`config.mk`:
```
export PLATFORM = ihp-sg13g2
export DESIGN_NAME = ppu_write_scheduler
export DESIGN_NICKNAME = d
export VERILOG_FILES = /design/src/rtl/ppu_write_scheduler.sv
export SDC_FILE = /design/constraint.sdc
export NUM_CORES = 1
export LEC_CHECK = 0
export BUFFER_PORTS_ARGS = -buffer_cell sg13g2_buf_1
export CAP_MARGIN = 20
export CORE_MARGIN = 35
export CORE_UTILIZATION = 40
export CTS_CLUSTER_DIAMETER = 30
export CTS_CLUSTER_SIZE = 6
export DETAILED_ROUTE_END_ITERATION = 10
export SLEW_MARGIN = 0
export SYNTH_ARGS = -nofsm -noshare
export SYNTH_HDL_FRONTEND = slang
export SYNTH_SLANG_ARGS = --single-unit
export TNS_END_PERCENT = 1
```
`constraint.sdc`:
```
create_clock -name clk -period 2 [get_ports clk]
set_input_delay 0.4 -clock clk [delete_from_list [all_inputs] [get_ports clk]]
set_output_delay 0.4 -clock clk [all_outputs]
set_load 0.02 [all_outputs]
```
`src/rtl/ppu_write_scheduler.sv`:
```
// ppu_write_scheduler
// Buffers CPU S-type PPU writes in a small FIFO and drains them into the
// single-port PPU memory during vertical blank. Renderer reads always
// take the memory port ahead of buffered writes.
module ppu_write_scheduler #(
  parameter int DEPTH = 8,
  parameter int IDX_W = 10,
  parameter int VAL_W = 16
) (
  input  logic                       clk,
  input  logic                       rst,
  input  logic                       PPU_en,
  input  logic [IDX_W-1:0]           S_type_index,
  input  logic [VAL_W-1:0]           S_type_value,
  output logic                       cpu_stall,
  input  logic                       vblank,
  input  logic                       rend_req,
  input  logic [IDX_W-1:0]           rend_addr,
  output logic                       rend_grant,
  output logic                       mem_we,
  output logic [IDX_W-1:0]           mem_addr,
  output logic [VAL_W-1:0]           mem_wdata,
  output logic [$clog2(DEPTH):0]     fifo_count,
  output logic                       drain_done,
  output logic                       overflow,
  output logic                       late
);

  localparam int PTR_W = $clog2(DEPTH);
  localparam int CNT_W = PTR_W + 1;

  typedef enum logic {
    IDLE  = 1'b0,
    DRAIN = 1'b1
  } state_t;

  state_t state_reg, state_next;

  logic [PTR_W-1:0] wr_ptr_reg, rd_ptr_reg;
  logic [CNT_W-1:0] count_reg, count_next;

  // FIFO storage; no reset so it maps onto distributed/block RAM.
  logic [IDX_W-1:0] idx_mem [DEPTH];
  logic [VAL_W-1:0] val_mem [DEPTH];

  logic full;
  logic empty;
  logic push;
  logic pop;
  logic drain_finish;
  logic late_set;

  logic                rend_grant_reg;
  logic                mem_we_reg;
  logic [IDX_W-1:0]    mem_addr_reg;
  logic [VAL_W-1:0]    mem_wdata_reg;
  logic                drain_done_reg;
  logic                overflow_reg;
  logic                late_reg;

  assign full  = (count_reg == CNT_W'(DEPTH));
  assign empty = (count_reg == '0);
  // A write arriving while full is dropped even if a pop frees a slot
  // in the same cycle; the CPU was told to stall.
  assign push  = PPU_en && !full;

  // Occupancy update from this cycle's push/pop pair.
  always_comb begin
    count_next = count_reg;
    case ({push, pop})
      2'b10:   count_next = count_reg + CNT_W'(1);
      2'b01:   count_next = count_reg - CNT_W'(1);
      default: count_next = count_reg;
    endcase
  end

  // Store an accepted CPU write at the tail.
  always_ff @(posedge clk) begin
    if (push) begin
      idx_mem[wr_ptr_reg] <= S_type_index;
      val_mem[wr_ptr_reg] <= S_type_value;
    end
  end

  // FIFO pointers and occupancy.
  always_ff @(posedge clk or posedge rst) begin
    if (rst) begin
      wr_ptr_reg <= '0;
      rd_ptr_reg <= '0;
      count_reg  <= '0;
    end else begin
      if (push) wr_ptr_reg <= wr_ptr_reg + 1'b1;
      if (pop)  rd_ptr_reg <= rd_ptr_reg + 1'b1;
      count_reg <= count_next;
    end
  end

  // FSM state register.
  always_ff @(posedge clk or posedge rst) begin
    if (rst) state_reg <= IDLE;
    else     state_reg <= state_next;
  end

  // FSM next state: enter drain on vblank with work queued; leave when
  // the FIFO empties or vblank ends.
  always_comb begin
    state_next = state_reg;
    case (state_reg)
      IDLE:    if (vblank && !empty) state_next = DRAIN;
      DRAIN:   if (!vblank || (count_next == '0)) state_next = IDLE;
      default: state_next = IDLE;
    endcase
  end

  // FSM outputs: pop only in DRAIN when the renderer leaves the port free.
  // The cycle in which vblank is seen low still completes its write.
  always_comb begin
    pop          = 1'b0;
    drain_finish = 1'b0;
    late_set     = 1'b0;
    if (state_reg == DRAIN) begin
      pop          = !rend_req && !empty;
      drain_finish = pop && (count_next == '0) && vblank;
      late_set     = !vblank && (count_next != '0);
    end
  end

  // Registered memory port: renderer first, then FIFO head, else hold.
  always_ff @(posedge clk or posedge rst) begin
    if (rst) begin
      rend_grant_reg <= 1'b0;
      mem_we_reg     <= 1'b0;
      mem_addr_reg   <= '0;
      mem_wdata_reg  <= '0;
    end else begin
      rend_grant_reg <= rend_req;
      mem_we_reg     <= pop;
      if (rend_req) begin
        mem_addr_reg <= rend_addr;
      end else if (pop) begin
        mem_addr_reg  <= idx_mem[rd_ptr_reg];
        mem_wdata_reg <= val_mem[rd_ptr_reg];
      end
    end
  end

  // Status flags: drain_done is a pulse, overflow and late are sticky.
  always_ff @(posedge clk or posedge rst) begin
    if (rst) begin
      drain_done_reg <= 1'b0;
      overflow_reg   <= 1'b0;
      late_reg       <= 1'b0;
    end else begin
      drain_done_reg <= drain_finish;
      if (PPU_en && full) overflow_reg <= 1'b1;
      if (late_set)       late_reg     <= 1'b1;
    end
  end

  assign cpu_stall  = full;
  assign rend_grant = rend_grant_reg;
  assign mem_we     = mem_we_reg;
  assign mem_addr   = mem_addr_reg;
  assign mem_wdata  = mem_wdata_reg;
  assign fifo_count = count_reg;
  // Masked by vblank so a pulse can never escape into active display.
  assign drain_done = drain_done_reg && vblank;
  assign overflow   = overflow_reg;
  assign late       = late_reg;

endmodule

```
# Word-level counts from Yosys, hierarchy flattened
# Memories as Yosys holds them, arrays and structs flattened. A register that Yosys moved wholly into a read port is not among the register bits.
# Cells that the tools add are included.
[totals]
register_bits = 26
latchBits = 0
mem_bits_rw = 208
mem_bits_ro = 0
output_inout_bits = 36
mem_count = 2
[memory_table]
columns = ["memory", "words", "width", "read_ports", "rd_ports_with_merged_regs", "wr", "line", "rtl"]
rows = [
  ["val_mem", 8, 16, 1, 1, 1, "44", "logic [VAL_W-1:0] val_mem [DEPTH];"],
  ["idx_mem", 8, 10, 1, 0, 1, "43", "logic [IDX_W-1:0] idx_mem [DEPTH];"],
]
[classes]
n_addsub = 4
multipliers = 0
div = 0
order_cmp = 0
eq_ne = 3
shifts = 0
mux = 11
bitwise = 2
n_reduce_logical = 18
[op_table]
columns = ["cell", "count"]
rows = [
  ["10-bit two-way mux", 2],
  ["1-bit logical AND", 8],
  ["4-bit logical NOT", 2],
  ["4-bit one-hot mux with 2 select lines", 1],
  ["1-bit two-way mux", 7],
  ["3-bit by 1-bit adder with 3-bit output (second input constant)", 2],
  ["4-bit by 1-bit adder with 4-bit output (second input constant)", 1],
  ["4-bit == test (second input constant)", 1],
  ["1-bit logical NOT", 4],
  ["4-bit nonzero test", 1],
  ["4-bit by 1-bit subtractor with 4-bit output (second input constant)", 1],
  ["2-bit by 1-bit == test with 1-bit output (second input constant)", 1],
  ["2-bit == test (second input constant)", 1],
  ["1-bit NOT", 2],
  ["1-bit one-hot mux with 2 select lines", 1],
  ["2-bit AND reduction", 1],
  ["2-bit nonzero test", 1],
  ["1-bit logical OR", 1],
]

# Depth between registers and ports, before layout
# Gate-level depths: netlist of run 1.
[logic_depth]
ltp_word = 10
ltp_mapped = 8
ltp_nobuf = 5

# Worst setup path before layout of run 1
# OpenSTA, ideal clock, no wires.
[synth_timing]
path_kind = "input to register"
start = "input port PPU_en"
end = "memory idx_mem[7][0]"
setup_ns = 0.118
arrival_ns = 1.156
t_required_ns = 1.882
setup_slack_ns = 0.726
cell_stages = 8
n_path_buf = 4
cell_sequence = "buf_8 inv_4 a21oi_2 buf_8 nand4_1 buf_8 buf_16 mux2_1"
[synth_via]
elab_chain_cells = 3
[synth_rtl]
columns = ["item", "line", "rtl"]
rows = [
  ["from (decl)", "12", "input logic PPU_en,"],
  ["1-bit logical AND", "65", "assign push = PPU_en && !full;"],
  ["1-bit two-way mux", "79", "if (push) begin"],
  ["1-bit two-way mux (implied by the code)", "80", "idx_mem[wr_ptr_reg] <= S_type_index;"],
  ["to (decl)", "43", ""],
]
# No other way between the ends.

# Worst setup path in the final report of run 1
[layout_timing]
start = "register count_reg[0] (netlist: fifo_count[0])"
end = "memory val_mem[1][6]"
[layout_via]
elab_chain_cells = 5
[layout_rtl]
columns = ["item", "line", "rtl"]
rows = [
  ["from (decl)", "40", "logic [CNT_W-1:0] count_reg, count_next;"],
  ["from (signal assigned)", "94", "count_reg <= count_next;"],
  ["4-bit == test", "61", "assign full = (count_reg == CNT_W'(DEPTH));"],
  ["1-bit logical NOT", "65", ""],
  ["1-bit logical AND", "65", ""],
  ["1-bit two-way mux", "79", ""],
  ["1-bit two-way mux (implied by the code)", "81", "val_mem[wr_ptr_reg] <= S_type_value;"],
  ["to (decl)", "44", ""],
]
# No other way between the ends.

==> results of run 1 <==
==> stage by stage <==
step           hold slack (ns)  power [W]  instances
6_report                 0.186     0.0261       1213
5_1_grt                  0.133     0.0271       1213
4_1_cts                  0.147     0.0262       1213
3_5_place_dp             0.275     0.0163       1067
3_3_place_gp             0.271     0.0162       1067
2_1_floorplan            0.289     0.0152        990
==> cells by family after synthesis <==
family | count (synthesis)
and+or+nand+nor | 98
DFF | 250
AOI/OAI and AO/OA | 71
buffers and inverters | 95
muxes | 260
xor gates and xnor gates | 8
other | 1
==> worst max path at each step <==
stage                  start  cells after the start  slack (ns)              to
3_3_place_gp          PPU_en                      7        0.25   val_mem[1][3]
2_1_floorplan            rst                      1        0.66  drain_done_reg
3_5_place_dp          PPU_en                      7        0.21   val_mem[1][3]
6_report       fifo_count[0]                      6        0.38   val_mem[1][6]
5_1_grt        fifo_count[0]                      6        0.20   val_mem[1][8]
4_1_cts        fifo_count[0]                      6        0.36   val_mem[1][6]
==> layout by cell type (no fill, tap or decap), types with 5 or more instances in the layout <==
cell	count
mux2_1	208
buf_2	18
and2_1	5
tiehi	208
buf_8	12
nand4_1	5
xnor2_1	7
a21oi_1	32
dfrbpq_1	250
nand2_1	24
buf_1	143
mux4_1	52
inv_1	22
nor2b_1	27
nand3_1	9
buf_16	96
a22oi_1	8
o21ai_1	27
nor3_1	9
inv_2	23
==> metal layers <==
metal   track usage, %  vias up  wire, µm
Metal5               0        -         0
Metal4               0        0       263
Metal3            9.71       30     17800
Metal1               -     3696         -
Metal2            12.6     3086     19300
==> report_power, final <==
part / switching [W] / internal [W]
logic: 0.00210 / 0.00314
clock network: 0.00244 / 0.00742
registers: 0.000885 / 0.0101
==> worst max-delay path, stage by stage, from the launching register on <==
cell	delay [ns]
dfrbpq_1	0.26
nor3_2	0.09
a21oi_2	0.18
buf_1	0.19
nand4_1	0.40
buf_4	0.22
mux2_1	0.15
==> final cells by class <==
| type | count | area, µm² |
|---|---|---|
| fill | 2550 | 23600 |
| sequential | 250 | 12200 |
| multi-input combinational | 437 | 7440 |
| clock buffer | 107 | 4610 |
| tie | 208 | 1510 |
| timing repair buffer | 164 | 1250 |
| clock inverter | 39 | 258 |
| inverter | 8 | 50.8 |
==> flow_metrics.tcl, run 1 <==
set metrics [dict create \
    status "finished with violations" \
    violations "max-fanout violations" \
    die_h_um 299 \
    h-tree-depth 4 \
    max_slew_margin_pct 83.8 \
    rsz0062_at_grt "no" \
    grt.overflow.total 0 \
    grt_max_degree 17 \
    grt_pass1_wl_um 57100 \
    drtAntennaViolNets 0 \
    grt_pass1_vias 7695 \
    wl_per_cell_um 30.8 \
    synth.largest_area_cell "dfrbpq_1" \
    cts_sinks 250 \
    arrival_ns 1.89 \
    setup_viol 0 \
    num_rows 59 \
    yosysMostFrequentCell "dfrbpq_1" \
    clk_pin_slew_ns 0.02 \
    hold_buffers 0 \
    post_dp_cell_area_um2 22500 \
    rrSetupSlack_ns 0.38 \
    r2r-start "fifo_count[0]" \
    finalSetupTns_ns 0 \
    ios 77 \
    synth-seq-cells 250 \
    synth.distinct_cells 34 \
    holdCritPathClass "input port to flip-flop" \
    synth_xor_area_share_pct 0.554 \
    vias_per_cell 5.62 \
    cts_setup_buffers 0 \
    port_buffers 76 \
    fmax_ghz 0.616 \
    finClkSkew_ns 0.0133 \
    start_util_pct 41.1 \
    reg2reg_depth 6 \
    synth.area.mux_share_pct 27.5 \
    cts_tree "done" \
    peakVddDrop_v 0.0153 \
    yosysWarnings 1 \
    drt-pass1-iter-count 4 \
    cts-resized-gates 0 \
    dp_slack_ns 0.207 \
    powerDensity_nw_per_um2 952 \
    drv_slew 0 \
    routed_wl_um 37300 \
    r2r_end "val_mem[1][6]" \
    finalCritPeriodShare_pct 81.1 \
    layout_min_cycle_time_ns 1.62 \
    core_um2 51000 \
    start_kind "flip-flop" \
    dieArea_um2 89400 \
    drc 0 \
    drive_gt1_share_pct 12.8 \
    grtUsageTotal_pct 5.52 \
    drv_cap 0 \
    yosys-top-cells-area "dfrbpq_1 (58%), mux2_1 (18%), mux4_1 (9.5%)" \
    min_from "rend_req" \
    ys.flop_type "dfrbpq_1" \
    syn_inst 783 \
    cts_root_buf "buf_8" \
    post_synth.cell_area_avg_um2 26.8 \
    crit_path_end_kind "flip-flop" \
    synthesis.area_um2 21000 \
    antenna_found_initial 0 \
    required_ns 2.27 \
    nets 1200 \
    antennaDiodeCount 0 \
    synth_comb_area_leader "multiplexers" \
    design_area_um2 27400 \
    synth_compound_area_share_pct 3.23 \
    critPathMaxFanout 8 \
    place.gp.congestion 0.522 \
    die_x_um 299 \
    numCtsBuffers 90 \
    clock_path_buffers 3 \
    hpwl_um 26700 \
    leakage_nw 1730 \
    synthToLayoutAreaGrowth_pct 30.5 \
    whs_path_depth 1 \
    yosysSeqAreaShare_pct 58.4 \
    final_hold_viol_count 0 \
    worstHoldEndpoint "rend_grant" \
    drv_fanout 1 \
    synth-simple-area-share_pct 4.24 \
    setup_ws_ns 0.378 \
    dr.first_iter.drc_count 295 \
    path_class "flip-flop to flip-flop" \
    tapCellCount 0 \
    final_util_pct 53.7 \
    synth_top_area_share_pct 58.4 \
    vias 6812 \
    largest_reg_flops 128 \
    worstMarginPinSlew_ns 0.407 \
    yosys-top-cells-count "dfrbpq_1 (250), mux2_1 (208), mux4_1 (52)" \
    clock_latency_ns 0.40 \
]
(Power assumes the default switching activity.)
==> run 2: changes to the inputs <==
clock period = 1.7 ns   (was 2 ns; I/O delays follow)
==> run 2 against run 1 <==
  * The run still ends with max-fanout violations unresolved
  * Combinational power rose by 19%
  * Maximum frequency rose by 9.2%
  * Worst hold slack got worse by 0.062 ns
  * Via count fell by 1.1%
  * Highest routed layer unchanged
==> flow_metrics.tcl, run 2 (same netlist as run 1, synthesis figures left out) <==
set metrics [dict create \
    cts_root_buf "buf_8" \
    final_hold_viol_count 0 \
    antenna_found_initial 0 \
    core_um2 51000 \
    required_ns 1.97 \
    tapCellCount 0 \
    cts-resized-gates 0 \
    status "finished with violations" \
    powerDensity_nw_per_um2 1120 \
    p_int_w 0.0244 \
    p_seq_share_pct 41.9 \
    final_util_pct 54.1 \
    numCtsBuffers 92 \
    combPwrFrac_pct 20.2 \
    wl_per_cell_um 29.6 \
    layout.cells.most_common "dfrbpq_1" \
    drtAntennaViolNets 0 \
    port_buffers 76 \
    cts_tree "done" \
    start_kind "flip-flop" \
    drc 0 \
    largest_reg_flops 128 \
    drv_slew 0 \
    cts_sinks 250 \
    cp_cell_sequence "nor3_2 -> a21oi_2 -> buf_1 -> nand4_1 -> buf_2 -> buf_1 -> mux2_1" \
    worstMarginPinSlew_ns 0.346 \
    critPathTopFamily "buffers and inverters" \
    fmax_ghz 0.673 \
    slowest_delay_ns 0.26 \
    dr.first_iter.drc_count 229 \
    antennaDiodeCount 0 \
    finalCritPeriodShare_pct 87.4 \
    hold_buffers 0 \
    crit_path_end_kind "flip-flop" \
    drv_fanout 1 \
    num_rows 59 \
    finClkSkew_ns 0.0149 \
    finalSetupTns_ns 0 \
    grt.overflow.total 0 \
    power_switching_share_pct 20.6 \
    peakVddDrop_v 0.0175 \
    drv_cap 0 \
    hpwl_um 26700 \
    grt_max_degree 17 \
    p_clk_share_pct 37.9 \
    place.gp.congestion 0.519 \
    ios 77 \
    holdCritPathClass "input port to flip-flop" \
    die_x_um 299 \
    die_h_um 299 \
    power.total_w 0.0307 \
    grt_pass1_wl_um 55300 \
    cts_setup_buffers 0 \
    crit_path_frequent_cell "buf_1" \
    rsz0062_at_grt "no" \
    drt-pass1-iter-count 5 \
    layout_common_cells "dfrbpq_1 (250), mux2_1 (208), tiehi (208), buf_1 (123), buf_16 (96)" \
    layout_min_cycle_time_ns 1.49 \
    setup_viol 0 \
    leakage_nw 1720 \
    critPathMaxFanout 7 \
    arrival_ns 1.75 \
    cp_num_buf_inv 3 \
    max_slew_margin_pct 86.2 \
    grt_pass1_vias 7534 \
    violations "max-fanout violations" \
    switchingPower_w 0.00632 \
    clock_path_buffers 3 \
    dieArea_um2 89400 \
    clk_pin_slew_ns 0.02 \
    drive_gt1_share_pct 14.2 \
    path_class "flip-flop to flip-flop" \
    crit_slowest_cell "dfrbpq_1" \
    routed_wl_um 36000 \
    clock_latency_ns 0.40 \
    grtUsageTotal_pct 5.34 \
    synthToLayoutAreaGrowth_pct 31.4 \
    start_util_pct 41.1 \
    vias 6737 \
    vias_per_cell 5.54 \
    nets 1204 \
    h-tree-depth 4 \
]
==> run 2: stage by stage <==
stage	cell area, µm²	setup WS [ns]	hold WS, ns	cells
after floorplan	22500	0.420	0.289	990
after global placement	22700	0.119	0.272	1069
after detailed placement	22700	0.0950	0.275	1069
after CTS	27600	0.207	0.0843	1217
after global routing	27600	0.0482	0.0755	1217
final	27600	0.215	0.125	1217
==> run 2: worst paths after layout <==
path / start / end / slack [ns] / depth (start not counted)
min in group asynchronous: rst / mem_addr[7] / 0.35 / 2
worst min-delay path: rend_req / rend_grant / 0.12 / 1
worst min register to register: mem_wdata[3] / mem_wdata[3] / 0.28 / 2
max in group asynchronous: rst / mem_wdata[8] / 1.03 / 4
worst max-delay path: fifo_count[0] / val_mem[3][6] / 0.21 / 7
worst max register to register: fifo_count[0] / val_mem[3][6] / 0.21 / 7
==> run 2: area by class of cell <==
cell class,instances,area (µm²)
fill,2559,23400
inverter,8,50.8
multi-input combinational,437,7440
clock buffer,108,4640
clock inverter,40,258
timing repair buffer,166,1420
tie,208,1510
sequential,250,12200
==> run 2: power groups by stage <==
stage	logic (W)	registers (W)	clock network, W
floorplan	0.00517	0.0127	0
global placement	0.00620	0.0129	0
detailed placement	0.00627	0.0130	0
CTS	0.00633	0.0129	0.0117
global route	0.00678	0.0131	0.0120
finish	0.00622	0.0129	0.0116
==> run 2: per-layer routing <==
metal   up-vias  routed length (µm)  global-route usage (%)
Metal1     3689                   -                       -
Metal2     2994               18300                    12.1
Metal3       54               17400                    9.51
Metal4        0                 351                       0
Metal5        -                   0                       0
==> run 3: changes to the inputs <==
clock period = 1.25 ns   (was 1.7 ns; I/O delays follow)
==> run 3 against run 2 <==
  * The run still ends with max-fanout violations unresolved
  * Sequential share of layout area shrank 1.1 points
  * First-iteration DRC count shrank 10%
  * Final cell count grew 2.1%
  * Register-to-register slack lost 0.16 ns
  * Via count grew 1.6%
  * Largest cell class unchanged
  * Clock power grew 36%
  * Sequential power grew 36%
  * Routed wire length grew 3.7%
  * Utilization grew 1.4 points
  * Critical endpoint is now cpu_stall
==> flow_metrics.tcl, run 3 (same netlist as run 1, synthesis figures left out) <==
set metrics [dict create \
    synthToLayoutAreaGrowth_pct 35.0 \
    fmax_ghz 0.838 \
    drv_fanout 1 \
    leakage_nw 1700 \
    nets 1229 \
    place.gp.congestion 0.527 \
    start_kind "flip-flop" \
    cp-startpoint "fifo_count[0]" \
    grt.overflow.total 0 \
    path_class "flip-flop to output pin" \
    peakVddDrop_v 0.0170 \
    critPathTopFamily "simple AND/OR/NAND/NOR gates" \
    drtAntennaViolNets 0 \
    multi_input_area_um2 7440 \
    finalCritPeriodShare_pct 95.5 \
    start_util_pct 41.1 \
    cts_tree "done" \
    power.total_w 0.0424 \
    required_ns 1.00 \
    powerDensity_nw_per_um2 1500 \
    cts_sinks 250 \
    wl_per_cell_um 30.1 \
    drive_gt1_share_pct 17.1 \
    hold_buffers 0 \
    worstMarginPinSlew_ns 0.226 \
    drv_slew 0 \
    dr.first_iter.drc_count 205 \
    rrSetupSlack_ns 0.06 \
    crit_slowest_cell "dfrbpq_2" \
    numCtsBuffers 90 \
    die_x_um 299 \
    antenna_found_initial 0 \
    critPathCapture "cpu_stall" \
    cp_num_buf_inv 1 \
    clock_path_buffers 3 \
    layout_common_cells "dfrbpq_1 (249), mux2_1 (208), tiehi (208), buf_1 (117), buf_16 (98)" \
    ios 77 \
    finClkSkew_ns 0.00551 \
    r2r-start "fifo_count[0]" \
    grt_max_degree 17 \
    cts_root_buf "buf_8" \
    slowest_delay_ns 0.19 \
    reg2reg_depth 7 \
    fill_cells 2506 \
    r2r_end "idx_mem[0][2]" \
    status "finished with violations" \
    h-tree-depth 4 \
    cp_cell_sequence "nor3_2 -> and2_2 -> buf_8" \
    largest_reg_flops 128 \
    layout.cells.most_common "dfrbpq_1" \
    max_slew_margin_pct 91.0 \
    grtUsageTotal_pct 5.49 \
    num_rows 59 \
    register_area_um2 12200 \
    drc 0 \
    grt_pass1_vias 7727 \
    vias 6843 \
    whs_path_depth 3 \
    dieArea_um2 89400 \
    setup_viol 0 \
    crit_path_end_kind "output pin" \
    holdCritPathClass "input port to flip-flop" \
    drt-pass1-iter-count 4 \
    final_hold_viol_count 0 \
    antennaDiodeCount 0 \
    port_buffers 76 \
    hpwl_um 27700 \
    violations "max-fanout violations" \
    tapCellCount 0 \
    rsz0062_at_grt "yes" \
    clk_pin_slew_ns 0.02 \
    path_depth 3 \
    grt_pass1_wl_um 56500 \
    critPathMaxFanout 3 \
    routed_wl_um 37400 \
    clock_latency_ns 0.39 \
    drv_cap 0 \
    final_util_pct 55.5 \
    layout_min_cycle_time_ns 1.19 \
    vias_per_cell 5.51 \
    arrival_ns 0.94 \
    die_h_um 299 \
    core_um2 51000 \
]
[run 3: cell types whose count changed in the layout (fill, tap and decap cells not counted), moves of 2 or more]
cell / before / now
buf_1: 123 / 117
buf_16: 96 / 98
buf_2: 28 / 22
buf_4: 9 / 23
buf_8: 18 / 40
inv_1: 28 / 23
inv_2: 17 / 21
[run 3: worst min path at each step]
stage                      start             end  slack (ns)
global route              vblank  drain_done_reg        0.03
global placement    mem_wdata[6]    mem_wdata[6]        0.27
floorplan               rend_req      rend_grant        0.28
finish                    vblank  drain_done_reg        0.06
detailed placement  mem_wdata[1]    mem_wdata[1]        0.27
CTS                       vblank  drain_done_reg        0.02
[run 3: area by class of cell]
class	instances	share of cell area (%)
Clock buffer	107	16.3
Clock inverter	40	0.955
Inverter	8	0.180
Multi-Input combinational cell	437	26.3
Sequential cell	250	43.3
Tie cell	208	5.34
Timing Repair Buffer	193	7.62
[run 3: metal layers]
layer / up-vias / routed length, µm / GRT usage, %
Metal1: 3763 / - / -
Metal2: 3037 / 19300 / 12.5
Metal3: 43 / 17900 / 9.70
Metal4: 0 / 239 / 0
Metal5: - / 0 / 0
[run 3: what timing repair did]
action	4_1_cts	5_1_grt
setup endpoints to repair	4	111
setup buffers	0	4
gates resized for setup	7	17
pin swaps	1	4
[run 3: report_power, final]
part	switching, W	internal, W
Sequential	0.00140	0.0161
Clock	0.00391	0.0119
Combinational	0.00343	0.00566
Total	0.00874	0.0337
[run 3: worst reg2reg max path: stages (launching register included)]
cell,delay (ns)
dfrbpq_2,0.19
nor3_2,0.13
a21oi_2,0.15
buf_2,0.13
nand2_1,0.07
buf_4,0.13
buf_2,0.11
mux2_1,0.17
[run 3: stage by stage]
| stage | hold slack [ns] | setup TNS [ns] | instance area [µm²] | std cells | worst slack, ns |
|---|---|---|---|---|---|
| floorplan | 0.282 | 0 | 22500 | 990 | 0.0386 |
| global placement | 0.272 | -0.559 | 23300 | 1092 | -0.0301 |
| detailed placement | 0.274 | -1.78 | 23300 | 1092 | -0.0420 |
| CTS | 0.0213 | 0 | 28200 | 1239 | 0.00412 |
| global route | 0.0271 | -0.756 | 28300 | 1243 | -0.0327 |
| finish | 0.0647 | 0 | 28300 | 1243 | 0.0560 |
